### src/rtl/cap_sense_pkg.sv
// Shared types and constants for the capacitive-sensing path (scanner and execute-stage decode).
package cap_sense_pkg;

  localparam int unsigned READING_W    = 32;
  localparam int unsigned NUM_PADS_DEF = 9;

  typedef enum logic [1:0] {
    IDLE      = 2'd0,
    DISCHARGE = 2'd1,
    CHARGE    = 2'd2,
    STORE     = 2'd3
  } scan_state_e;

  // LSB of pad slot i on the packed readings bus.
  function automatic int unsigned slot_lsb(input int unsigned pad);
    return pad * READING_W;
  endfunction

endpackage

### src/rtl/cap_pad_sync.sv
// WIDTH-bit two-flop synchronizer for the raw asynchronous pad levels.
module cap_pad_sync #(
  parameter int unsigned WIDTH = 9
) (
  input  logic             clk_i,
  input  logic             rst_i,
  input  logic [WIDTH-1:0] d_i,
  output logic [WIDTH-1:0] q_o
);

  logic [WIDTH-1:0] meta_q;
  logic [WIDTH-1:0] sync_q;

  always_ff @(posedge clk_i or posedge rst_i) begin
    if (rst_i) begin
      meta_q <= '0;
      sync_q <= '0;
    end else begin
      meta_q <= d_i;
      sync_q <= meta_q;
    end
  end

  assign q_o = sync_q;

endmodule

### src/rtl/cap_sense_scanner.sv
// Sequential RC charge-time scanner over NUM_PADS touch pads.
// Define CAP_FILTER_EN to blend each new reading into its slot as (3*old + new) >> 2.
module cap_sense_scanner
  import cap_sense_pkg::*;
#(
  parameter int unsigned NUM_PADS         = NUM_PADS_DEF,
  parameter int unsigned DISCHARGE_CYCLES = 64,
  parameter int unsigned COUNT_MAX        = 65535
) (
  input  logic                          clock,
  input  logic                          reset,
  input  logic                          scan_enable,
  input  logic [NUM_PADS-1:0]           pad_in,
  output logic [NUM_PADS-1:0]           pad_discharge,
  output logic [READING_W*NUM_PADS-1:0] sensor_readings,
  output logic [3:0]                    pad_index,
  output logic                          scan_done
);

  localparam logic [31:0] DIS_LAST = 32'(DISCHARGE_CYCLES - 1);
  localparam logic [31:0] CNT_MAX  = 32'(COUNT_MAX);
  localparam logic [3:0]  LAST_PAD = 4'(NUM_PADS - 1);

  logic [NUM_PADS-1:0]  pad_s;
  scan_state_e          state_q, state_d;
  logic [31:0]          cnt_q, cnt_d;
  logic [3:0]           idx_q, idx_d;
  logic [NUM_PADS-1:0]  dis_q, dis_d;
  logic                 done_q;
  logic                 last_store;
  logic [READING_W-1:0] slot_q [NUM_PADS];

`ifdef CAP_FILTER_EN
  logic [NUM_PADS-1:0]  valid_q;
  logic                 wr_q;
  logic [3:0]           wr_idx_q;
  logic [31:0]          wr_val_q;
  logic                 done_pipe_q;
  logic [31:0]          blend;

  assign blend = 32'((34'(slot_q[wr_idx_q]) * 34'd3 + 34'(wr_val_q)) >> 2);
`endif

  cap_pad_sync #(.WIDTH(NUM_PADS)) u_sync (
    .clk_i (clock),
    .rst_i (reset),
    .d_i   (pad_in),
    .q_o   (pad_s)
  );

  assign last_store = (state_q == STORE) && (idx_q == LAST_PAD);

  always_comb begin
    state_d = state_q;
    cnt_d   = cnt_q;
    idx_d   = idx_q;
    unique case (state_q)
      IDLE: begin
        idx_d = '0;
        if (scan_enable) begin
          state_d = DISCHARGE;
          cnt_d   = '0;
        end
      end
      DISCHARGE: begin
        if (cnt_q == DIS_LAST) begin
          state_d = CHARGE;
          cnt_d   = '0;
        end else begin
          cnt_d = cnt_q + 32'd1;
        end
      end
      CHARGE: begin
        if (pad_s[idx_q] || (cnt_q == CNT_MAX)) state_d = STORE;
        else                                     cnt_d   = cnt_q + 32'd1;
      end
      STORE: begin
        cnt_d = '0;
        if (idx_q == LAST_PAD) begin
          idx_d   = '0;
          state_d = scan_enable ? DISCHARGE : IDLE;
        end else begin
          idx_d   = idx_q + 4'd1;
          state_d = DISCHARGE;
        end
      end
      default: state_d = IDLE;
    endcase
  end

  // Discharge drive is registered from the next state so the pad releases exactly in CHARGE.
  always_comb begin
    dis_d = '1;
    if (state_d == CHARGE) dis_d[idx_d] = 1'b0;
  end

  always_ff @(posedge clock or posedge reset) begin
    if (reset) begin
      state_q <= IDLE;
      cnt_q   <= '0;
      idx_q   <= '0;
      dis_q   <= '1;
      done_q  <= 1'b0;
      for (int unsigned i = 0; i < NUM_PADS; i++) slot_q[i] <= '0;
`ifdef CAP_FILTER_EN
      valid_q     <= '0;
      wr_q        <= 1'b0;
      wr_idx_q    <= '0;
      wr_val_q    <= '0;
      done_pipe_q <= 1'b0;
`endif
    end else begin
      state_q <= state_d;
      cnt_q   <= cnt_d;
      idx_q   <= idx_d;
      dis_q   <= dis_d;
`ifdef CAP_FILTER_EN
      // Extra stage: capture the raw store, blend next cycle; done follows to stay aligned.
      wr_q        <= (state_q == STORE);
      wr_idx_q    <= idx_q;
      wr_val_q    <= cnt_q;
      done_pipe_q <= last_store;
      done_q      <= done_pipe_q;
      if (wr_q) begin
        slot_q[wr_idx_q]  <= valid_q[wr_idx_q] ? blend : wr_val_q;
        valid_q[wr_idx_q] <= 1'b1;
      end
`else
      done_q <= last_store;
      if (state_q == STORE) slot_q[idx_q] <= cnt_q;
`endif
    end
  end

  for (genvar g = 0; g < NUM_PADS; g++) begin : g_slot
    assign sensor_readings[slot_lsb(g) +: READING_W] = slot_q[g];
  end

  assign pad_discharge = dis_q;
  assign pad_index     = idx_q;
  assign scan_done     = done_q;

endmodule

### config.mk
export PLATFORM = ihp-sg13g2
export DESIGN_NAME = cap_sense_scanner
export DESIGN_NICKNAME = d
export VERILOG_FILES = /design/src/rtl/cap_sense_pkg.sv /design/src/rtl/cap_pad_sync.sv /design/src/rtl/cap_sense_scanner.sv
export SDC_FILE = /design/constraint.sdc
export NUM_CORES = 1
export LEC_CHECK = 0
export CORE_MARGIN = 17
export CORE_UTILIZATION = 60
export CTS_BUF_LIST = sg13g2_buf_8
export CTS_CLUSTER_SIZE = 5
export DETAILED_ROUTE_END_ITERATION = 8
export DONT_BUFFER_PORTS = 1
export PLACE_DENSITY = 0.84
export REMOVE_ABC_BUFFERS = 1
export SYNTH_ARGS = -nofsm -noshare
export SYNTH_HDL_FRONTEND = slang
export SYNTH_HIERARCHICAL = 1
export SYNTH_SLANG_ARGS = --single-unit
### constraint.sdc
create_clock -name clock -period 19.9 [get_ports clock]
set_input_delay 3.98 -clock clock [delete_from_list [all_inputs] [get_ports clock]]
set_output_delay 3.98 -clock clock [all_outputs]
set_load 0.01 [all_outputs]
==> out/metrics.cfg, run 1 <==
[run_status]
status=complete, but fails checks
violations=max-fanout violations

[cts]
clock_latency_ps=330
cts_max_path_buffers=3
ctsResizeCount=0
postCtsHoldBufs=0
cts_tree=built
clock-root-buffer=buf_8
cts-htree-levels=4
cts_buffers=88
cts.clk_slew.worst_paths_ps=20
cts_setup_buffers=0
cts_num_sinks=354

[synth]
yosys_warnings=4
ys_seq_elements=354
ys_seq_area_share_pct=66.6
syn_area_mm2=0.0261
synth_top_area_share_pct=66.6
ys_top_cells_by_area=dfrbpq_1, mux2_1, o21ai_1, buf_2, buf_1
yosys.area.top_type=dfrbpq_1
yosys.cell_types.count=38
synthCells=1015
avgSynthCellArea_um2=25.7

[global_route]
antenna_found_initial=0
grt_max_degree=17
top_usage_layer=Metal2
grt_usage_pct=11.2
grt_pass1_wl_um=73900
grt-ovfl-total=0
first_global_vias=8617
grt.metal2_usage_pct=27.2
metal3_usage_pct=18.4
metal4_usage_pct=0.156

[timing]
setup_viol=0
worst_slew_pin_slew_ps=670
maxClockFrequency_mhz=178
min_period_ps=5610
slew_headroom_pct=73.3
setup_tns_ps=0
drv_fanout=1
final-hold-violation-count=0
fin_skew_ps=10.7
drv_slew=0
fin_crit_sh_pct=28.2
rsz0062_at_grt=no

[critical_path]
startpoint_type=primary input
required_ps=20040
crit_fanout=8
crit_path_end_kind=async pin
rr_endpoint=cnt_q[19]$_DFFE_PP0P_
reg2regPathDepth=10
regToRegSetupSlack_ps=17570
r2r-start=pad_index[1]$_DFF_PP0_
worstPathArrival_ps=5750
worstSetupPathType=primary input to async pin

[detailed_routing]
wire_per_inst_um=43.8
vias=8250
via_per_inst=7.13
first_pass_iters=4
drc=0
routed_wl_um=50600
ant_nets=0
drt_iter0_drc=414

[cells_and_area]
diodes=0
final_layout_size_suffix_gt1_share_pct=9.85
fin_util_pct=67.1
nFillCells=1721
nets=1161
area_growth_pct=9.29

[floorplanning]
core_area_mm2=0.0424
die_height_um=242
dieArea_mm2=0.0588
nWellTaps=0
initial_utilization_pct=61.4
row_count=54
io_pins=314
die-width_um=242

[power]
power_mw=1.61
power_leakage_nw=1090
power_density_mw_per_mm2=56.5
ir_worst_vdd_v=0.000670

[placed_design]
globalplace.congestion=0.562
post-dp-hpwl_um=38400
numPortBuffers=0

[worst_hold_path]
hold_path_end=u_sync/q_o[4]$_DFF_PP0_
hold_start=u_sync/meta_q[4]$_DFF_PP0_
hold_depth=0
hp-class=register to register

[job]
drv_cap=0

==> layout make-up <==
type,instances,area (um2),share of cell area [%]
timing repair buffer,143,1040,3.64
inverter,26,143,0.503
clock buffer,97,2290,8.03
multi-input combinational,536,7660,26.9
clock inverter,1,5.44,0.0191
sequential,354,17300,60.9
==> synthesized netlist by cell type (all sizes together) <==
| cell | number |
|---|---|
| nor3 | 10 |
| a21o | 2 |
| nand4 | 7 |
| or4 | 2 |
| nand2 | 28 |
| nor2b | 7 |
| xor2 | 8 |
| buf | 99 |
| and4 | 3 |
| inv | 26 |
| o21ai | 44 |
| nor4 | 9 |
| dfrbpq | 354 |
| nor2 | 36 |
| nand3 | 13 |
| or2 | 4 |
| mux2 | 285 |
| a221oi | 1 |
| nand3b | 4 |
| and2 | 15 |
| a21oi | 20 |
| a22oi | 5 |
| or3 | 10 |
| xnor2 | 7 |
| nand2b | 8 |
| and3 | 8 |
==> kinds of logic after synthesis <==
group / share of synthesized area [%]
flip-flops: 66.6
multiplexers: 19.8
AND/OR/NAND/NOR: 6.00
buffers and inverters: 4.05
AO/OA/AOI/OAI: 2.72
XOR/XNOR: 0.836
==> placed cells by master, fill, tap and decap left out, drive strengths merged, types with 10 or more instances in the layout <==
master  instances
inv            27
mux2          285
a21oi          20
dfrbpq        354
nand3          13
o21ai          44
nand2          28
or3            10
nor3           10
nor2           36
and2           15
buf           240
==> critical path, stage by stage <==
cell and delay (ps):
inv_1 130, buf_1 180, buf_1 200, buf_1 240, buf_1 250, buf_1 260
buf_1 260, buf_1 260
==> worst max path at each step <==
| stage | end | from |
|---|---|---|
| global placement | sensor_readings[7]$_DFFE_PP0P_ | reset |
| finish | sensor_readings[207]$_DFFE_PP0P_ | reset |
| global route | sensor_readings[8]$_DFFE_PP0P_ | reset |
| CTS | sensor_readings[71]$_DFFE_PP0P_ | reset |
| floorplan | cnt_q[0]$_DFFE_PP0P_ | reset |
| detailed placement | sensor_readings[71]$_DFFE_PP0P_ | reset |
==> metal layers <==
metal   up-vias  wire (um)
Metal3      113      23500
Metal4        0        816
Metal1     4079          -
Metal2     4058      26400
Metal5        -          0
==> through the flow <==
step	cells	hold slack (ps)	worst slack [ps]	cell area (um2)
floorplan	916	184	10050	25100
global placement	1059	184	14100	26200
detailed placement	1059	184	13960	26200
CTS	1157	191	14310	28500
global route	1157	195	14190	28500
finish	1157	191	14290	28500
==> registers in the layout, indices dropped and copies added, names as in the netlist <==
name / cells
cnt_q: 32
pad_discharge: 9
pad_index: 4
scan_done: 1
sensor_readings: 288
state_q: 2
u_sync/meta_q: 9
u_sync/q_o: 9
==> power by group <==
group | internal [mW] | total [mW] | switching, mW
sequential | 0.982 | 0.995 | 0.0129
combinational | 0.0204 | 0.0594 | 0.0389
clock | 0.356 | 0.556 | 0.199
(Power assumes the default switching activity.)
==> inputs of run 2 (changes only) <==
clock period = 5.3 ns   (was 19.9 ns; I/O delays follow)
==> run 2 against run 1 <==
  * Clock-buffer cell count did not move
  * Register-to-register slack got worse by 15000 ps
  * Cell count hardly changed
  * Highest routed layer unchanged
  * Design area is essentially flat
  * Setup slack got worse by 11000 ps
  * Clock skew increased by 2.0 ps
  * Total power increased to 3.8 times the previous value
  * Combinational power rose to 3.9 times the previous value
  * The flow still finishes with violations (max-fanout violations)
  * Clock power grew to 3.7 times the previous value
  * Sequential power rose to 3.7 times the previous value
  * Largest power group unchanged
==> out/metrics.cfg, run 2 (synthesis results as in run 1) <==
[critical_path]
startpoint_type=register
crit_family=buffers and inverters
worstPathArrival_ps=2550  ; -3200 ps
required_ps=5500  ; -14540 ps
crit_slowest_cell=nor2b_1
crit_fanout=8  ; unchanged
crit_path_max_incr_delay_ps=390  ; +130 ps
crit_top_cell=buf_1
worstSetupPathType=register to register
crit_path_end_kind=register
crit_buf_inv=3  ; -5
worstPathCellList=nand2_1 > nor2_1 > nand2_1 > nor2b_1 > buf_1 > buf_1 > buf_1 > mux2_1

[timing]
maxClockFrequency_mhz=427
setup_viol=0  ; unchanged
slew_headroom_pct=75.7  ; +2.5 points
fin_crit_sh_pct=44.2
min_period_ps=2340
fin_skew_ps=12.7  ; +1.99 ps
drv_slew=0  ; unchanged
final-hold-violation-count=0  ; unchanged
rsz0062_at_grt=no
drv_fanout=1  ; unchanged
worst_slew_pin_slew_ps=608  ; -61.7 ps
setup_tns_ps=0  ; unchanged
fin_ws_ps=2960  ; -11330 ps

[cells_and_area]
largest_reg_flops=288  ; unchanged
fin_util_pct=67.1  ; about the same
nFillCells=1746  ; +1.5%
diodes=0  ; unchanged
area_growth_pct=9.32  ; about the same
final_cells=1158  ; +0.086%
nets=1162  ; +0.086%
layout_commonest_cell=dfrbpq_1
final_layout_size_suffix_gt1_share_pct=9.84  ; about the same
layout_common_cells=dfrbpq_1, mux2_1, buf_1

[global_route]
grt_usage_pct=11.2  ; -0.012 points
grt_max_degree=17  ; unchanged
grt-ovfl-total=0  ; unchanged
first_global_vias=8671  ; +0.63%
antenna_found_initial=0  ; unchanged
grt_pass1_wl_um=74000  ; about the same

[placed_design]
globalplace.congestion=0.556  ; -1.0%
post-dp-hpwl_um=38500  ; +0.32%
numPortBuffers=0  ; unchanged
pre_cts_ws_ps=2750  ; -11200 ps
dp.cells=1060  ; +0.094%

[cts]
cts.clk_slew.worst_paths_ps=30  ; about the same
clock_latency_ps=330  ; about the same
cts-htree-levels=4  ; unchanged
cts_buffers=88  ; unchanged
cts_setup_buffers=0  ; unchanged
cts_num_sinks=354  ; unchanged
cts_max_path_buffers=3  ; unchanged
postCtsHoldBufs=0  ; unchanged
cts_tree=built
ctsResizeCount=0  ; unchanged
clock-root-buffer=buf_8

[detailed_routing]
ant_nets=0  ; unchanged
first_pass_iters=4  ; unchanged
drt_iter0_drc=503  ; +21%
vias=8245  ; -0.061%
drc=0  ; unchanged
via_per_inst=7.12  ; -0.15%
wire_per_inst_um=43.8  ; +0.15%
routed_wl_um=50800  ; +0.23%

[power]
power_density_mw_per_mm2=212  ; +280%
power_mw=6.04  ; +280%
power_leakage_nw=1080  ; -0.64%
ir_worst_vdd_v=0.00246  ; +270%

[worst_hold_path]
hp-class=register to register

[floorplanning]
io_pins=314  ; unchanged
nWellTaps=0  ; unchanged
initial_utilization_pct=61.4  ; unchanged
row_count=54  ; unchanged
core_area_mm2=0.0424  ; unchanged
die_height_um=242  ; unchanged
die-width_um=242  ; unchanged
dieArea_mm2=0.0588  ; unchanged

[job]
drv_cap=0  ; unchanged

[run_status]
violations=max-fanout violations
status=complete, but fails checks

==> run 2: changes by cell type in the layout (fill, tap and decap cells not counted), sizes merged <==
cell / previous run / this run
buf: 240 / 241
==> run 2: per-stage QoR <==
stage | cell area, um2 | hold slack, ps
3_5_place_dp | 26200 | 184
3_3_place_gp | 26200 | 184
4_1_cts | 28500 | 192
2_1_floorplan | 25100 | 184
5_1_grt | 28500 | 193
6_report | 28500 | 190
==> run 2: final timing paths <==
kind,cells after the start,slack [ps],startpoint,endpoint
hold / removal,0,190,u_sync/meta_q[1]$_DFF_PP0_,u_sync/q_o[1]$_DFF_PP0_
max in group asynchronous,6,3150,reset,sensor_readings[110]$_DFFE_PP0P_
setup reg to reg,8,2960,state_q[0]$_DFF_PP0_,sensor_readings[155]$_DFFE_PP0P_
setup / recovery,8,2960,state_q[0]$_DFF_PP0_,sensor_readings[155]$_DFFE_PP0P_
min in group asynchronous,1,890,reset,u_sync/meta_q[5]$_DFF_PP0_
hold reg to reg,0,190,u_sync/meta_q[1]$_DFF_PP0_,u_sync/q_o[1]$_DFF_PP0_
==> run 2: layer usage <==
metal,GRT usage (%),part of all wire [%],routed length [um]
Metal2,26.7,52,26300
Metal3,18.8,47,23700
Metal4,0.148,1.4,701
Metal5,0,0,0
==> run 2: final cells by class <==
class / count / area [um2] / area share, %
flip-flops and latches: 354 / 17300 / 60.9
inverters: 26 / 143 / 0.503
multi-input cells: 536 / 7660 / 26.9
repair buffers: 144 / 1050 / 3.67
clock buffers: 97 / 2290 / 8.03
clock inverters: 1 / 5.44 / 0.0191
==> run 2: report_power, final <==
part / total [mW] / internal [mW] / switching, mW
Combinational: 0.231 / 0.0776 / 0.153
Clock: 2.08 / 1.34 / 0.743
Sequential: 3.73 / 3.69 / 0.0422
==> inputs of run 3 (changes only) <==
CORE_UTILIZATION = 56   (was 60)
PLACE_DENSITY = 0.82   (was 0.84)
clock period = 1.95 ns   (was 5.3 ns; I/O delays follow)
==> run 3 against run 2 <==
  * The run still ends with max-fanout violations unresolved
  * Die area rose by 6.1%
  * Utilization down 3.7 points
  * Setup slack lost 2700 ps
  * Routed wire length is 2.1% higher
  * Non-clock buffer count is 31 higher
  * Fmax up 34%
  * First-iteration DRC count down 11%
  * Global-route usage decreased by 0.47 points
  * Via count grew 1.2%
  * Clock skew shrank 5.5 ps
  * Critical path type unchanged
  * Largest cell class unchanged
  * Highest routed layer unchanged
==> out/metrics.cfg, run 3 (synthesis results as in run 1) <==
[timing]
holdWs_ps=95.3  ; -94.3 ps
fin_crit_sh_pct=89.4  ; +45 points
fin_ws_ps=207  ; -2750 ps
final-hold-violation-count=0  ; unchanged
fin_skew_ps=7.18  ; -5.54 ps
worst_slew_pin_slew_ps=410  ; -198 ps
maxClockFrequency_mhz=574  ; +34%
slew_headroom_pct=83.7  ; +7.9 points
min_period_ps=1740  ; -600 ps
rsz0062_at_grt=no
drv_slew=0  ; unchanged
setup_viol=0  ; unchanged
drv_fanout=1  ; unchanged

[cells_and_area]
multi_input_area_mm2=0.00766  ; unchanged
final_layout_size_suffix_gt1_share_pct=12.5  ; +2.7 points
final_cell_area_mm2=0.0289  ; +1.4%
largest_reg_flops=288  ; unchanged
regArea_mm2=0.0173  ; unchanged
area_growth_pct=10.8
nFillCells=1948  ; +12%
diodes=0  ; unchanged
layout_commonest_cell=dfrbpq_1
nets=1193  ; +2.7%
layout_common_cells=dfrbpq_1, mux2_1, buf_1

[placed_design]
numPortBuffers=0  ; unchanged
detailed_place.area_mm2=0.0266  ; +1.5%
globalplace.congestion=0.544  ; -2.2%
pre_cts_ws_ps=164  ; -2590 ps
post-dp-hpwl_um=39300  ; +2.1%

[run_status]
status=complete, but fails checks
violations=max-fanout violations

[critical_path]
required_ps=2150  ; -3350 ps
startpoint_type=register
r2r-start=pad_index[1]$_DFF_PP0_
worstPathArrival_ps=1940  ; -610 ps
crit_fanout=8  ; unchanged
worstSetupPathType=register to register
crit_path_end_kind=register
crit_start=pad_index[1]$_DFF_PP0_

[detailed_routing]
via_per_inst=7.02  ; -1.4%
drc=0  ; unchanged
ant_nets=0  ; unchanged
first_pass_iters=4  ; unchanged
vias=8346  ; +1.2%
routed.top_layer=Metal4
routed_wl_um=51800  ; +2.1%
wire_per_inst_um=43.6  ; -0.60%
wl_metal4_um=771  ; +10%
drt_iter0_drc=447  ; -11%
metal2Wirelength_um=26800  ; +1.8%
wl_metal3_um=24200  ; +2.1%

[global_route]
first_global_vias=8738  ; +0.77%
antenna_found_initial=0  ; unchanged
grt-ovfl-total=0  ; unchanged
grt_usage_pct=10.7  ; -0.47 points
grt_pass1_wl_um=75100  ; +1.6%
grt_max_degree=17  ; unchanged

[floorplanning]
io_pins=314  ; unchanged
row_count=56  ; +3.7%
die_height_um=250  ; +3.0%
initial_utilization_pct=57.2  ; -4.2 points
core_area_mm2=0.0455  ; +7.3%
die-width_um=250  ; +3.0%
nWellTaps=0  ; unchanged
dieArea_mm2=0.0624  ; +6.1%

[power]
power_leakage_nw=1270  ; +17%
ir_worst_vdd_v=0.00556  ; +130%
power_mw=16.5  ; +170%
power_density_mw_per_mm2=570  ; +170%

[cts]
cts_buffers=88  ; unchanged
clock-root-buffer=buf_8
cts_num_sinks=354  ; unchanged
clock_latency_ps=330  ; about the same
cts_max_path_buffers=3  ; unchanged
cts.clk_slew.worst_paths_ps=30  ; about the same
cts_tree=built
cts-htree-levels=4  ; unchanged

[job]
drv_cap=0  ; unchanged

[worst_hold_path]
hp-class=primary input to register
hold_start=pad_in[5]

run 3: cell count changes in the layout (fill, tap and decap cells not counted), sizes merged:
cell | before | now
buf | 241 | 272
run 3: cell type report:
cell class	count	area share (%)
flip-flops and latches	354	60.0
clock buffers	97	7.92
repair buffers	175	4.99
clock inverters	1	0.0188
inverters	26	0.496
multi-input cells	536	26.5
run 3: what timing repair did:
action / in CTS / in global routing
hold buffers: 0 / 0
endpoints found under the setup margin: 0 / 2
gates resized for setup: 0 / 0
setup buffers: 0 / 1
run 3: report_power, final:
group | total [mW] | switching, mW | internal, mW
registers | 10.1 | 0.109 | 10.0
clock network | 5.67 | 2.04 | 3.63
logic | 0.661 | 0.437 | 0.223
total | 16.5 | 2.58 | 13.9
run 3: worst max-delay path, stage by stage (launching register included):
cell      delay (ps)
dfrbpq_1         230
buf_1            210
nor2_1            90
nand3_1           60
nand3b_1         230
a22oi_1          240
o21ai_1          170
buf_1            140
o21ai_1          110
and3_1           150
run 3: routing by layer:
| layer | global-route usage (%) | vias to the layer above |
|---|---|---|
| Metal5 | 0 | - |
| Metal2 | 25.6 | 4070 |
| Metal1 | - | 4143 |
| Metal4 | 0.0278 | 0 |
| Metal3 | 18.0 | 133 |
run 3: metrics by stage:
step / TNS, ps / std cells / util, %
global placement: 0 / 1090 / 58.4
finish: 0 / 1189 / 63.4
CTS: 0 / 1188 / 63.4
detailed placement: 0 / 1090 / 58.4
global route: 0 / 1189 / 63.4
floorplan: -1479110 / 916 / -
run 3: path summary, 6_finish.rpt:
check | to | slack (ps) | cells after the start
max in group asynchronous | sensor_readings[199]$_DFFE_PP0P_ | 860 | 4
setup / recovery | cnt_q[24]$_DFFE_PP0P_ | 210 | 9
setup reg to reg | cnt_q[24]$_DFFE_PP0P_ | 210 | 9
min in group asynchronous | u_sync/meta_q[5]$_DFF_PP0_ | 230 | 1
hold reg to reg | u_sync/q_o[1]$_DFF_PP0_ | 190 | 0
hold / removal | u_sync/meta_q[5]$_DFF_PP0_ | 100 | 0
